==> config.mk <==
export PLATFORM = asap7
export DESIGN_NAME = alu_share_ctrl_flat
export DESIGN_NICKNAME = d
export VERILOG_FILES = /design/src/rtl/alu_pkg.sv /design/src/rtl/alu_share_ctrl_if.sv /design/src/rtl/alu_share_ctrl_rr_arb2.sv /design/src/rtl/alu_share_ctrl.sv /design/src/flat_wrapper.sv
export SDC_FILE = /design/constraint.sdc
export NUM_CORES = 1
export LEC_CHECK = 0
export BUFFER_PORTS_ARGS = -buffer_cell BUFx2_ASAP7_75t_R
export CAP_MARGIN = 20
export CORE_MARGIN = 3
export CORE_UTILIZATION = 44
export CORNER = WC
export CTS_CLUSTER_DIAMETER = 40
export DETAILED_ROUTE_END_ITERATION = 8
export GPL_ROUTABILITY_DRIVEN = 0
export PLACE_DENSITY_LB_ADDON = 0.3
export SYNTH_ARGS = -nofsm -noshare
export SYNTH_HDL_FRONTEND = slang
export SYNTH_SLANG_ARGS = --single-unit
==> constraint.sdc <==
# times in ps, capacitances in fF
create_clock -name clk -period 335 [get_ports clk]
set_input_delay 83.75 -clock clk [delete_from_list [all_inputs] [get_ports clk]]
set_output_delay 83.75 -clock clk [all_outputs]
set_load 0.5 [all_outputs]
==> src/rtl/alu_pkg.sv <==
// -----------------------------------------------------------------------------
// alu_pkg
// Shared definitions for the shared-ALU controller slice:
//   - default operand/result and opcode widths
//   - ALU opcode encoding (the controller forwards these untouched)
//   - controller FSM state encoding and settle-counter width
// -----------------------------------------------------------------------------
package alu_pkg;

  localparam int WIDTH_DEF = 32;
  localparam int OPW_DEF   = 3;

  // Settle counter holds SETTLE_CYCLES-1, and SETTLE_CYCLES is at most 15.
  localparam int CNT_W = 4;

  localparam logic [OPW_DEF-1:0] OP_ADD = 3'd0;
  localparam logic [OPW_DEF-1:0] OP_SUB = 3'd1;
  localparam logic [OPW_DEF-1:0] OP_AND = 3'd2;
  localparam logic [OPW_DEF-1:0] OP_OR  = 3'd3;
  localparam logic [OPW_DEF-1:0] OP_XOR = 3'd4;
  localparam logic [OPW_DEF-1:0] OP_NOT = 3'd5;
  localparam logic [OPW_DEF-1:0] OP_SLL = 3'd6;
  localparam logic [OPW_DEF-1:0] OP_SRL = 3'd7;

  typedef enum logic [1:0] {
    IDLE   = 2'd0,
    SETTLE = 2'd1,
    RESP   = 2'd2
  } ctrl_state_e;

endpackage

==> src/rtl/alu_share_ctrl_if.sv <==
// -----------------------------------------------------------------------------
// alu_share_ctrl_if
// Bundles every non-clock signal of alu_share_ctrl:
//   req0_* / req1_* : valid/ready request channels carrying op, a, b
//   alu_a/b/op      : registered operands and select towards the shared ALU
//   alu_s           : combinational ALU result back into the controller
//   rsp_*           : single valid/ready response channel tagged with rsp_id
// Modports: slave = controller side, master = requesters/ALU/consumer side.
// -----------------------------------------------------------------------------
interface alu_share_ctrl_if
  import alu_pkg::*;
#(
  parameter int WIDTH = WIDTH_DEF,
  parameter int OPW   = OPW_DEF
);

  logic             req0_valid;
  logic             req0_ready;
  logic [OPW-1:0]   req0_op;
  logic [WIDTH-1:0] req0_a;
  logic [WIDTH-1:0] req0_b;

  logic             req1_valid;
  logic             req1_ready;
  logic [OPW-1:0]   req1_op;
  logic [WIDTH-1:0] req1_a;
  logic [WIDTH-1:0] req1_b;

  logic [WIDTH-1:0] alu_a;
  logic [WIDTH-1:0] alu_b;
  logic [OPW-1:0]   alu_op;
  logic [WIDTH-1:0] alu_s;

  logic             rsp_valid;
  logic             rsp_ready;
  logic             rsp_id;
  logic [WIDTH-1:0] rsp_data;

  modport slave (
    input  req0_valid, req0_op, req0_a, req0_b,
    input  req1_valid, req1_op, req1_a, req1_b,
    input  alu_s, rsp_ready,
    output req0_ready, req1_ready,
    output alu_a, alu_b, alu_op,
    output rsp_valid, rsp_id, rsp_data
  );

  modport master (
    output req0_valid, req0_op, req0_a, req0_b,
    output req1_valid, req1_op, req1_a, req1_b,
    output alu_s, rsp_ready,
    input  req0_ready, req1_ready,
    input  alu_a, alu_b, alu_op,
    input  rsp_valid, rsp_id, rsp_data
  );

endinterface

==> src/rtl/alu_share_ctrl_rr_arb2.sv <==
// -----------------------------------------------------------------------------
// rr_arb2
// Two-way round-robin arbiter, purely combinational.
//   valid[1:0]  : request lines (bit N = requester N)
//   last_grant  : requester that won the previous accepted operation
//   grant[1:0]  : one-hot grant, all-zero when nobody requests
// A lone requester always wins; on a tie the requester that did not win
// last time gets the grant.
// -----------------------------------------------------------------------------
module rr_arb2 (
  input  logic [1:0] valid,
  input  logic       last_grant,
  output logic [1:0] grant
);

  always_comb begin
    // NOTE: assigning a default before the case keeps every path driven,
    // so no latch is inferred for grant.
    grant = 2'b00;
    unique case (valid)
      2'b01:   grant = 2'b01;
      2'b10:   grant = 2'b10;
      2'b11:   grant = last_grant ? 2'b01 : 2'b10;
      default: grant = 2'b00;
    endcase
  end

endmodule

==> src/rtl/alu_share_ctrl.sv <==
// -----------------------------------------------------------------------------
// alu_share_ctrl
// Time-shares one combinational ALU between two requesters.
//   clk  : rising-edge clock
//   rst  : synchronous, active-high reset
//   bus  : alu_share_ctrl_if.slave - two request channels, ALU operand/select
//          outputs, ALU result input, tagged response channel
// Flow: IDLE grants one requester (round robin) and registers its op/a/b onto
// the ALU inputs; SETTLE waits SETTLE_CYCLES edges for the gate chain to
// resolve and captures alu_s; RESP holds the tagged result until rsp_ready.
// Operands and opcode are passed through unmodified.
// -----------------------------------------------------------------------------
module alu_share_ctrl
  import alu_pkg::*;
#(
  parameter int WIDTH         = WIDTH_DEF,
  parameter int SETTLE_CYCLES = 2,
  parameter int OPW           = OPW_DEF
) (
  input logic             clk,
  input logic             rst,
  alu_share_ctrl_if.slave bus
);

  // Loaded on accept so that the capture lands exactly SETTLE_CYCLES edges
  // after the accept edge (counter hits zero on the last of those edges).
  localparam logic [CNT_W-1:0] CNT_LOAD = CNT_W'(SETTLE_CYCLES - 1);

  ctrl_state_e      state_q;
  ctrl_state_e      state_d;
  logic [CNT_W-1:0] cnt_q;
  logic             last_grant_q;
  logic [1:0]       grant;
  logic             sel;
  logic             accept;
  logic             capture;
  logic             rsp_done;

  logic [WIDTH-1:0] alu_a_q;
  logic [WIDTH-1:0] alu_b_q;
  logic [OPW-1:0]   alu_op_q;
  logic             rsp_valid_q;
  logic             rsp_id_q;
  logic [WIDTH-1:0] rsp_data_q;

  rr_arb2 u_arb (
    .valid      ({bus.req1_valid, bus.req0_valid}),
    .last_grant (last_grant_q),
    .grant      (grant)
  );

  // Ready is only offered while idle, so the one-hot grant guarantees at
  // most one ready per cycle.
  assign bus.req0_ready = (state_q == IDLE) && grant[0];
  assign bus.req1_ready = (state_q == IDLE) && grant[1];
  assign sel            = grant[1];

  // ---------------------------------------------------------------------------
  // Next-state logic
  // ---------------------------------------------------------------------------
  always_comb begin
    state_d  = state_q;
    accept   = 1'b0;
    capture  = 1'b0;
    rsp_done = 1'b0;
    unique case (state_q)
      IDLE: begin
        if (grant != 2'b00) begin
          accept  = 1'b1;
          state_d = SETTLE;
        end
      end
      SETTLE: begin
        if (cnt_q == '0) begin
          capture = 1'b1;
          state_d = RESP;
        end
      end
      RESP: begin
        // rsp_valid is always high here, so rsp_ready alone completes it.
        if (bus.rsp_ready) begin
          rsp_done = 1'b1;
          state_d  = IDLE;
        end
      end
      default: state_d = IDLE;
    endcase
  end

  // ---------------------------------------------------------------------------
  // State register
  // ---------------------------------------------------------------------------
  always_ff @(posedge clk) begin
    // NOTE: clocked state uses non-blocking assignments so every register
    // samples pre-edge values regardless of block ordering.
    if (rst) begin
      state_q <= IDLE;
    end else begin
      state_q <= state_d;
    end
  end

  // ---------------------------------------------------------------------------
  // Datapath registers: ALU operand latch, settle counter, response holder
  // ---------------------------------------------------------------------------
  always_ff @(posedge clk) begin
    if (rst) begin
      alu_a_q      <= '0;
      alu_b_q      <= '0;
      alu_op_q     <= '0;
      cnt_q        <= '0;
      last_grant_q <= 1'b1;
      rsp_valid_q  <= 1'b0;
      rsp_id_q     <= 1'b0;
      rsp_data_q   <= '0;
    end else begin
      if (accept) begin
        alu_a_q      <= sel ? bus.req1_a  : bus.req0_a;
        alu_b_q      <= sel ? bus.req1_b  : bus.req0_b;
        alu_op_q     <= sel ? bus.req1_op : bus.req0_op;
        last_grant_q <= sel;
        rsp_id_q     <= sel;
        cnt_q        <= CNT_LOAD;
      end else if (state_q == SETTLE && cnt_q != '0) begin
        cnt_q <= cnt_q - 1'b1;
      end

      if (capture) begin
        rsp_data_q  <= bus.alu_s;
        rsp_valid_q <= 1'b1;
      end else if (rsp_done) begin
        rsp_valid_q <= 1'b0;
      end
    end
  end

  assign bus.alu_a     = alu_a_q;
  assign bus.alu_b     = alu_b_q;
  assign bus.alu_op    = alu_op_q;
  assign bus.rsp_valid = rsp_valid_q;
  assign bus.rsp_id    = rsp_id_q;
  assign bus.rsp_data  = rsp_data_q;

endmodule

==> src/flat_wrapper.sv <==
// flat-port wrapper written by rule: the top's interface ports become plain ports
module alu_share_ctrl_flat import alu_pkg::*;
#(
  parameter int WIDTH         = WIDTH_DEF,
  parameter int SETTLE_CYCLES = 2,
  parameter int OPW           = OPW_DEF
)
  (clk, rst, bus_req0_valid, bus_req0_op, bus_req0_a, bus_req0_b, bus_req1_valid, bus_req1_op, bus_req1_a, bus_req1_b, bus_alu_s, bus_rsp_ready, bus_req0_ready, bus_req1_ready, bus_alu_a, bus_alu_b, bus_alu_op, bus_rsp_valid, bus_rsp_id, bus_rsp_data);
  alu_share_ctrl_if #(.WIDTH(WIDTH), .OPW(OPW)) bus_i ();
  input logic clk;
  input logic rst;
  input wire logic [$bits(bus_i.req0_valid)-1:0] bus_req0_valid;
  input wire logic [$bits(bus_i.req0_op)-1:0] bus_req0_op;
  input wire logic [$bits(bus_i.req0_a)-1:0] bus_req0_a;
  input wire logic [$bits(bus_i.req0_b)-1:0] bus_req0_b;
  input wire logic [$bits(bus_i.req1_valid)-1:0] bus_req1_valid;
  input wire logic [$bits(bus_i.req1_op)-1:0] bus_req1_op;
  input wire logic [$bits(bus_i.req1_a)-1:0] bus_req1_a;
  input wire logic [$bits(bus_i.req1_b)-1:0] bus_req1_b;
  input wire logic [$bits(bus_i.alu_s)-1:0] bus_alu_s;
  input wire logic [$bits(bus_i.rsp_ready)-1:0] bus_rsp_ready;
  output wire logic [$bits(bus_i.req0_ready)-1:0] bus_req0_ready;
  output wire logic [$bits(bus_i.req1_ready)-1:0] bus_req1_ready;
  output wire logic [$bits(bus_i.alu_a)-1:0] bus_alu_a;
  output wire logic [$bits(bus_i.alu_b)-1:0] bus_alu_b;
  output wire logic [$bits(bus_i.alu_op)-1:0] bus_alu_op;
  output wire logic [$bits(bus_i.rsp_valid)-1:0] bus_rsp_valid;
  output wire logic [$bits(bus_i.rsp_id)-1:0] bus_rsp_id;
  output wire logic [$bits(bus_i.rsp_data)-1:0] bus_rsp_data;
  assign bus_i.req0_valid = bus_req0_valid;
  assign bus_i.req0_op = bus_req0_op;
  assign bus_i.req0_a = bus_req0_a;
  assign bus_i.req0_b = bus_req0_b;
  assign bus_i.req1_valid = bus_req1_valid;
  assign bus_i.req1_op = bus_req1_op;
  assign bus_i.req1_a = bus_req1_a;
  assign bus_i.req1_b = bus_req1_b;
  assign bus_i.alu_s = bus_alu_s;
  assign bus_i.rsp_ready = bus_rsp_ready;
  assign bus_req0_ready = bus_i.req0_ready;
  assign bus_req1_ready = bus_i.req1_ready;
  assign bus_alu_a = bus_i.alu_a;
  assign bus_alu_b = bus_i.alu_b;
  assign bus_alu_op = bus_i.alu_op;
  assign bus_rsp_valid = bus_i.rsp_valid;
  assign bus_rsp_id = bus_i.rsp_id;
  assign bus_rsp_data = bus_i.rsp_data;
  alu_share_ctrl #(.WIDTH(WIDTH), .SETTLE_CYCLES(SETTLE_CYCLES), .OPW(OPW)) u_core (.clk(clk), .rst(rst), .bus(bus_i));
endmodule
==> out/metrics.cfg, run 1 <==
[outcome]
status=finished, violations left
violations=setup timing

[setup_path]
crit_type=register to primary output
critPathArrivalTime_ps=308
crit_path_max_incr_delay_ps=104
path_delay_family=flip-flops
slowest_stage=DFFHQNx1
required_ps=251
cp.buffers_inverters=1
critPathCaptureType=primary output
worst_setup_path_start_kind=register
worst-path-max-fanout=4
crit_chain=OA21x2 -> AND2x4 -> BUFx6f

[synth]
ys_seq_area_share_pct=39.93
synthCells=664
yosysTopAreaCell=DFFHQNx1
avgSynthCellArea_um2=0.1188
synth-simple-area-share_pct=13.66
synth_adder_area_share_pct=0
synth_area_um2=78.86
synth_common_cells=OA21x2, INVx1, DFFHQNx1
synth_comb_area_leader=compound AO/OA/AOI/OAI gates
synthArstFlopShare_pct=0
synth_compound_area_share_pct=31.36
yosysMostFrequentCell=OA21x2
synth-seq-cells=108
yosys.area.top_type_share_pct=39.93
synth.area.top_cells=DFFHQNx1, OA21x2, AND2x2
yosys_warnings=1
synthXorXnorAreaFrac_pct=0
synth.distinct_cells=22
synth_nets=835
synthFlopType=DFFHQNx1

[pwr]
pwr-share-seq_pct=40.3
power_density_nw_per_um2=8624
p_comb_share_pct=37.9
clock_power_share_pct=21.7
switching_share_pct=27.37
p_switching_mw=0.2551
p_leak_nw=1439
internal_power_mw=0.6756
ir_drop_uv=3048

[floorplanning]
start_util_pct=45.62
die-area_um2=375.9
core_area_um2=172.9
die_h_um=19.39
num_rows=48
num_io_pins=274
die_w_um=19.39

[global_route]
track_usage_pct=7.510
grt_pass1_vias=5953
grt_remaining_overflow=0
grt_max_degree=35
grt_pass1_wl_um=3474

[route]
drtPass1Iterations=4
vias=6595
routed_wl_um=2541
drcViolationCount=0
wire_per_inst_um=2.406
antenna_left=0
drtIter0Drc=94
viasPerCell=6.245

[clock_tree]
cts-root-buf=BUFx4
cts.sinks=108
cts_buffers=9
tritoncts=built
h-tree-depth=3
cts_buffer_depth=2
cts.clk_slew.worst_paths_ps=50
clkLatencyLatePin_ps=100

[timing]
max_freq_mhz=2552
fin_crit_ps=391.9
final_max_slew_viol_count=0
timing.hold.ws_ps=19.71
slew_headroom_pct=75.78
finalSetupViolCount=66
rsz0062_at_grt=true
finalWorstSetupSlack_ps=-56.91
worst_pin_slew_ps=77.50
fin_worst_skew_ps=7.484
finalHoldViolCount=0
finalCritPeriodShare_pct=117.0

[layout]
drive_gt1_share_pct=64.90
fin_nets=1126
area_delta_synth_final_pct=37.07
antenna_cells=0
fin_util_pct=62.53

[job]
cap_violations=0

[place]
portBuffers=273
dpl.hpwl_um=1962

[hold_path]
min_path_type=input port to register

==> cell usage in the layout, fill, tap and decap left out <==
cell type     Yosys  routed
AND2x2           70      68
BUFx10            0       5
OA21x2          138     138
AND3x1            4       4
OAI21x1           2       2
AOI211x1          1       1
BUFx4             0       9
OR3x1             4       4
BUFx2            37     286
AO21x1           69      69
DFFHQNx1        108     108
CKINVDCx5p33      0       1
AND5x1            1       1
NAND3x2           1       1
AND2x4            0       2
AOI21x1           2       2
INVx2             0       1
BUFx6f            3      23
OR4x1             1       1
OA211x2          34      34
NOR2x1            4       4
NAND2x1          34      34
BUFx3            38      36
BUFx12f           2      10
BUFx4f            1       4
INVx6             0       2
BUFx24            0       1
INVx3             0       1
INVx1           109     107
AND4x2            1       1
==> through the flow <==
step	power, mW	setup TNS [ps]	area [µm²]	instances	setup slack [ps]
final	0.9322	-812.6	108.1	1056	-56.91
after global routing	0.9661	-1633	108.1	1056	-71.76
after CTS	0.8888	-119.7	101.6	1010	-65.71
after detailed placement	0.6909	0	98.36	988	1.053
after global placement	0.6902	-2.021	98.36	988	-1.596
after floorplan	0.6164	-1844	79.43	664	-25.09
==> cell type report <==
type,instances,area [µm²]
fill,962,64.76
multi-input combinational,366,35.62
sequential,108,31.49
timing repair buffer,361,30.85
inverter,109,4.811
tap,96,2.799
clock buffer,13,1.968
clock inverter,3,0.5540
==> state kept, by name, indices dropped and copies added, names as in the netlist <==
register	flops
u_core.bus.rsp_id	1
u_core.bus.alu_a	32
u_core.bus.rsp_valid	1
u_core.state_q	2
u_core.bus.alu_op	3
u_core.bus.rsp_data	32
u_core.last_grant_q	1
u_core.bus.alu_b	32
u_core.cnt_q	4
==> cell families after synthesis <==
family                 Yosys count
flip-flops                     108
buffers and inverters          190
AND/OR/NAND/NOR                120
AO/OA/AOI/OAI                  246
==> worst reg2reg max path, delay by kind of cell, from the launching register on <==
kind	cells	stage delay (ps)
AO/OA/AOI/OAI	2	46
AND/OR/NAND/NOR	2	73
buffers and inverters	4	122
flip-flops	1	95
==> per-layer routing <==
layer | up-vias | routed length, µm | GRT usage [%]
M7 | - | 0 | 0
M6 | 0 | 0 | 0
M5 | 0 | 353 | 6.705
M4 | 186 | 463 | 7.172
M3 | 477 | 937 | 11.26
M2 | 3249 | 787 | 12.94
M1 | 2683 | - | -
==> worst paths after layout <==
check / start / depth (start not counted) / end / slack (ps)
hold reg to reg: u_core.bus.rsp_valid$_SDFFE_PP0P_ / 2 / u_core.bus.rsp_valid$_SDFFE_PP0P_ / 102
setup reg to reg: u_core.state_q[1]$_SDFFE_PP0P_ / 8 / u_core.bus.rsp_id$_SDFFE_PP0P_ / -19
hold / removal: bus_rsp_ready / 3 / u_core.state_q[1]$_SDFFE_PP0P_ / 20
setup / recovery: u_core.last_grant_q$_SDFFE_PP1P_ / 3 / bus_req1_ready / -57
==> power groups by stage <==
stage | registers (mW) | clock network, mW | logic (mW)
after floorplan | 0.390 | 0 | 0.226
after global placement | 0.390 | 0 | 0.300
after detailed placement | 0.390 | 0 | 0.301
after CTS | 0.377 | 0.205 | 0.307
after global routing | 0.378 | 0.214 | 0.374
final | 0.376 | 0.202 | 0.354
==> what timing repair did <==
action / 4_1_cts / 5_1_grt
endpoints found under the setup margin: 34 / 100
hold buffers: 0 / 0
setup buffers: 5 / 35
pin swaps: 2 / 16
gates resized for setup: 7 / 81
cloned: 1 / 11
No activity file was read; power rests on OpenSTA's default activity.
==> inputs of run 2 (changes only) <==
Settings changed: CORE_UTILIZATION 44 to 47.
Clock period 335 ps to 481 ps, I/O delays scaled along.
==> run 2 against run 1 <==
  * Cell count fell by 7.2%
  * Worst hold slack better by 31 ps
  * The flow now finishes without violations
  * Clock skew decreased by 0.16 ps
  * Clock-buffer cell count decreased by 1
  * Wire length fell by 5.7%
  * Largest power group unchanged
  * Combinational power is 43% lower
  * Critical path type unchanged
  * Sequential cell count did not move
  * Via count fell by 5.1%
  * Non-clock buffer count is 74 lower
  * Largest cell class unchanged
==> out/metrics.cfg, run 2 (same netlist as run 1, synthesis figures left out) <==
[floorplanning]
start_util_pct=48.15  ; +2.5 points
num_io_pins=274  ; unchanged
die-area_um2=359.2  ; -4.4%
die_h_um=18.95  ; -2.2%
die_w_um=18.95  ; -2.2%
core_area_um2=163.8  ; -5.3%
num_rows=47  ; -2.1%

[setup_path]
critPathCaptureType=primary output
required_ps=361  ; +110 ps
ff2ff_path_depth=5  ; -3
r2r_setup_slack_ps=85  ; +104 ps
crit_type=register to primary output
crit_path_max_incr_delay_ps=110  ; +6 ps
slowest_stage=DFFHQNx1
crit_start=u_core.last_grant_q$_SDFFE_PP1P_
crit_chain=OA21x2 -> AND2x2 -> BUFx2
worst_setup_path_start_kind=register
reg2reg_to=u_core.bus.rsp_data[4]$_SDFFE_PP0P_
worst-path-max-fanout=4  ; unchanged
critPathArrivalTime_ps=329  ; +21 ps
timing.rr.start=u_core.state_q[0]$_SDFFE_PP0P_

[route]
drtIter0Drc=57  ; -39%
drcViolationCount=0  ; unchanged
m2_length_um=765  ; -2.8%
viasPerCell=6.387  ; +2.3%
routed_wl_um=2397  ; -5.7%
vias=6259  ; -5.1%
wl_m3_um=804  ; -14%
antenna_left=0  ; unchanged
dr_wl_m4_um=507  ; +9.5%
drtPass1Iterations=4  ; unchanged
wire_per_inst_um=2.446  ; +1.6%

[pwr]
power_density_nw_per_um2=6283  ; -27%
ir_drop_uv=2307  ; -24%
p_leak_nw=1247  ; -13%

[clock_tree]
cts.clk_slew.worst_paths_ps=51  ; +2 ps
clkLatencyLatePin_ps=100  ; about the same
cts_resized=0  ; -7
cts-root-buf=BUFx4
cts_setup_buffers=0  ; -5
cts_buffer_depth=2  ; unchanged
cts.sinks=108  ; unchanged
h-tree-depth=3  ; unchanged
cts_buffers=9  ; unchanged
tritoncts=built
hold_buffers=0  ; unchanged

[job]
cap_violations=0  ; unchanged

[timing]
finalCritPeriodShare_pct=93.39
max_freq_mhz=2226
fin_crit_ps=449.2
finalSetupViolCount=0  ; -100%
finalHoldViolCount=0  ; unchanged
timing.hold.ws_ps=50.49  ; +30.78 ps
final_max_slew_viol_count=0  ; unchanged
slew_headroom_pct=41.92  ; -34 points
rsz0062_at_grt=false
fin_worst_skew_ps=7.321  ; -0.1628 ps
setup_tns_ps=0  ; +812.6 ps
worst_pin_slew_ps=185.9  ; +108.3 ps

[layout]
drive_gt1_share_pct=61.85  ; -3.0 points
area_delta_synth_final_pct=25.64
final_cell_mix=BUFx2, OA21x2, INVx1, DFFHQNx1, AND2x2
layout_commonest_cell=BUFx2
fin_nets=1052  ; -6.6%
antenna_cells=0  ; unchanged

[global_route]
grt_max_degree=68  ; +94%
grt_pass1_vias=6052  ; +1.7%
grt_pass1_wl_um=3455  ; -0.55%
grt_remaining_overflow=0  ; unchanged
track_usage_pct=7.809  ; +0.30 points

[place]
dpl.hpwl_um=1906  ; -2.9%
portBuffers=273  ; unchanged

[hold_path]
min_to=u_core.state_q[1]$_SDFFE_PP0P_
min_path_type=input port to register
holdPathStages=3  ; unchanged
min_from=bus_rsp_ready

[outcome]
status=finished, final reports clean

run 2: cell count changes in the layout (fill, tap and decap cells not counted), sizes merged:
cell,previous run,this run
CKINVDC,1,2
BUF,374,299
run 2: worst max-delay path: cells and delay by family (launching register included):
kind | cells | cell delay (ps)
AO/OA/AOI/OAI | 1 | 50
flip-flops | 1 | 110
buffers and inverters | 1 | 31
AND/OR/NAND/NOR | 1 | 36
run 2: layout make-up:
cell class | count | area [µm²]
Clock buffer | 12 | 2.231
Multi-Input combinational cell | 366 | 35.50
Clock inverter | 4 | 0.8311
Inverter | 109 | 4.797
Timing Repair Buffer | 287 | 21.49
Fill cell | 933 | 64.69
Sequential cell | 108 | 31.49
Tap cell | 94 | 2.741
run 2: where the power goes:
part | internal [mW] | switching, mW
Sequential | 0.252 | 0.0114
Clock | 0.0807 | 0.0775
Combinational | 0.117 | 0.0830
run 2: worst max-delay path by stage:
stage	endpoint	slack, ps	cells after the start
6_report	bus_req1_ready	32	3
5_1_grt	bus_req1_ready	14	3
4_1_cts	bus_req1_ready	23	3
3_5_place_dp	bus_req1_ready	78	5
3_3_place_gp	bus_req1_ready	79	5
2_1_floorplan	bus_req1_ready	102	4
run 2: per-layer routing:
metal / vias to the layer above / track usage [%]
M1: 2536 / -
M2: 3099 / 13.74
M3: 446 / 11.17
M4: 176 / 8.583
M5: 2 / 6.273
M6: 0 / 0
M7: - / 0
run 2: metrics by stage:
| step | total power [mW] | util, % | instances | instance area [µm²] | setup slack [ps] |
|---|---|---|---|---|---|
| after global routing | 0.6442 | 60.50 | 980 | 99.09 | 13.96 |
| after global placement | 0.4743 | 58.63 | 964 | 96.02 | 79.40 |
| after floorplan | 0.4258 | - | 664 | 78.86 | 102.2 |
| after CTS | 0.6266 | 60.50 | 980 | 99.09 | 23.05 |
| final | 0.6226 | 60.50 | 980 | 99.09 | 31.79 |
| after detailed placement | 0.4752 | 58.63 | 964 | 96.02 | 78.01 |
==> inputs of run 3 (changes only) <==
Clock period 481 ps to 480 ps, I/O delays scaled along.
==> run 3 against run 2 <==
  * Clock power shrank 27%
  * Worst hold slack improved by 3.6 ps
  * Wire length shrank 0.25%
  * Largest cell class unchanged
  * Largest power group unchanged
  * Non-clock buffer count rose by 1
  * Design area fell by 1.2%
  * Utilization fell by 0.70 points
  * Critical path type unchanged
  * Clock skew hardly changed
==> out/metrics.cfg, run 3 (same netlist as run 1, synthesis figures left out) <==
[floorplanning]
core_area_um2=163.8  ; unchanged
die-area_um2=359.2  ; unchanged
die_h_um=18.95  ; unchanged
die_w_um=18.95  ; unchanged
num_rows=47  ; unchanged
num_io_pins=274  ; unchanged
start_util_pct=48.15  ; unchanged

[clock_tree]
tritoncts=built
cts_resized=0  ; unchanged
cts_buffers=9  ; unchanged
hold_buffers=0  ; unchanged
cts_setup_buffers=0  ; unchanged
cts.sinks=108  ; unchanged
h-tree-depth=3  ; unchanged
cts.clk_slew.worst_paths_ps=47  ; -4 ps
cts-root-buf=BUFx4
clkLatencyLatePin_ps=97  ; -2 ps
cts_buffer_depth=2  ; unchanged

[timing]
worst_pin_slew_ps=215.4  ; +29.55 ps
setup_tns_ps=0  ; unchanged
max_freq_mhz=2231
rsz0062_at_grt=false
slew_headroom_pct=32.69  ; -9.2 points
finalHoldViolCount=0  ; unchanged
fin_crit_ps=448.3
final_max_slew_viol_count=0  ; unchanged
finalCritPeriodShare_pct=93.39
finalSetupViolCount=0  ; unchanged
fin_worst_skew_ps=7.320  ; -0.0009800 ps

[outcome]
status=finished, final reports clean

[route]
viasPerCell=6.335  ; -0.81%
drtIter0Drc=86  ; +51%
antenna_left=0  ; unchanged
vias=6208  ; -0.81%
wire_per_inst_um=2.440  ; -0.25%
wl_m3_um=801  ; -0.37%
routed_wl_um=2391  ; -0.25%
dr_wl_m4_um=490  ; -3.4%
drtPass1Iterations=4  ; unchanged
m2_length_um=769  ; +0.52%
drcViolationCount=0  ; unchanged

[global_route]
grt_pass1_vias=5841  ; -3.5%
grt_max_degree=68  ; unchanged
grt_remaining_overflow=0  ; unchanged
grt_pass1_wl_um=3430  ; -0.72%
track_usage_pct=7.762  ; -0.047 points

[layout]
layout_commonest_cell=BUFx2
multi_input_area_um2=35.50  ; unchanged
area_delta_synth_final_pct=24.18
seq_area_um2=31.49  ; unchanged
final_cell_area_um2=97.93  ; -1.2%
stdcell_count=980  ; unchanged
nFillCells=963  ; +3.2%
final_cell_mix=BUFx2, OA21x2, INVx1, DFFHQNx1, AND2x2
fin_nets=1053  ; +0.095%
antenna_cells=0  ; unchanged
drive_gt1_share_pct=61.85  ; unchanged

[hold_path]
min_from=rst
min_path_type=input port to register
min_to=u_core.state_q[0]$_SDFFE_PP0P_
holdPathStages=2  ; -1

[setup_path]
path_delay_family=flip-flops
crit_path_frequent_cell=AND2x2
timing.rr.start=u_core.state_q[0]$_SDFFE_PP0P_
crit_chain=AND2x2 -> AND2x2 -> BUFx2
required_ps=360  ; about the same
slowest_stage=DFFHQNx1
crit_type=register to primary output
worst-path-max-fanout=5  ; +1
cp.buffers_inverters=1  ; unchanged
critPathArrivalTime_ps=328  ; about the same
r2r_setup_slack_ps=84  ; about the same
ff2ff_path_depth=5  ; unchanged
reg2reg_to=u_core.bus.rsp_data[8]$_SDFFE_PP0P_
worst_setup_path_start_kind=register
crit_path_max_incr_delay_ps=106  ; -4 ps
critPathCaptureType=primary output

[pwr]
ir_drop_uv=1967  ; -15%
p_leak_nw=1228  ; -1.5%
power_density_nw_per_um2=5921  ; -5.8%

[place]
dpl.cell_count=965  ; +0.10%
portBuffers=273  ; unchanged
dpl_cell_area_um2=96.23  ; +0.21%
dpl.hpwl_um=1918  ; +0.63%

[job]
cap_violations=0  ; unchanged

==> run 3: how the worst max path moves through the flow <==
stage	startpoint	to	slack, ps	cells after the start
finish	u_core.state_q[0]$_SDFFE_PP0P_	bus_req1_ready	32	3
global placement	bus_req0_valid	u_core.bus.alu_a[1]$_SDFFE_PP0P_	79	6
global route	u_core.state_q[0]$_SDFFE_PP0P_	bus_req1_ready	15	3
CTS	u_core.state_q[0]$_SDFFE_PP0P_	bus_req1_ready	25	3
detailed placement	bus_req0_valid	u_core.bus.alu_op[0]$_SDFFE_PP0P_	77	6
floorplan	bus_req0_valid	bus_req1_ready	102	4
==> run 3: per-layer routing <==
metal | vias up | part of all wire, % | GRT usage [%]
M4 | 177 | 20 | 8.003
M1 | 2536 | - | -
M3 | 476 | 34 | 11.03
M7 | - | 0 | 0
M6 | 0 | 0 | 0
M2 | 3019 | 32 | 13.91
M5 | 0 | 14 | 6.559
==> run 3: cell type report <==
cell class,instances,area share (%)
sequential,108,32.16
timing repair buffer,288,22.15
inverter,109,4.898
clock buffer,12,1.385
multi-input combinational,366,36.25
tap,94,2.799
clock inverter,3,0.3573
==> run 3: metrics by stage <==
step / setup WS [ps] / hold WS [ps] / util (%) / power [mW]
after floorplan: 101.7 / 92.68 / - / 0.4267
after global placement: 78.75 / 95.69 / 58.76 / 0.4753
after detailed placement: 77.28 / 97.35 / 58.76 / 0.4762
after CTS: 25.48 / 49.56 / 59.80 / 0.5852
after global routing: 14.74 / 46.80 / 59.80 / 0.6022
final: 31.71 / 54.12 / 59.80 / 0.5799
==> run 3: report_power, final <==
| part | internal (mW) | leakage [nW] | switching [mW] | total, mW |
|---|---|---|---|---|
| Clock | 0.0433 | 29.2 | 0.0716 | 0.115 |
| Sequential | 0.252 | 301 | 0.0113 | 0.264 |
| Combinational | 0.117 | 897 | 0.0829 | 0.201 |
| Total | 0.413 | 1230 | 0.166 | 0.580 |
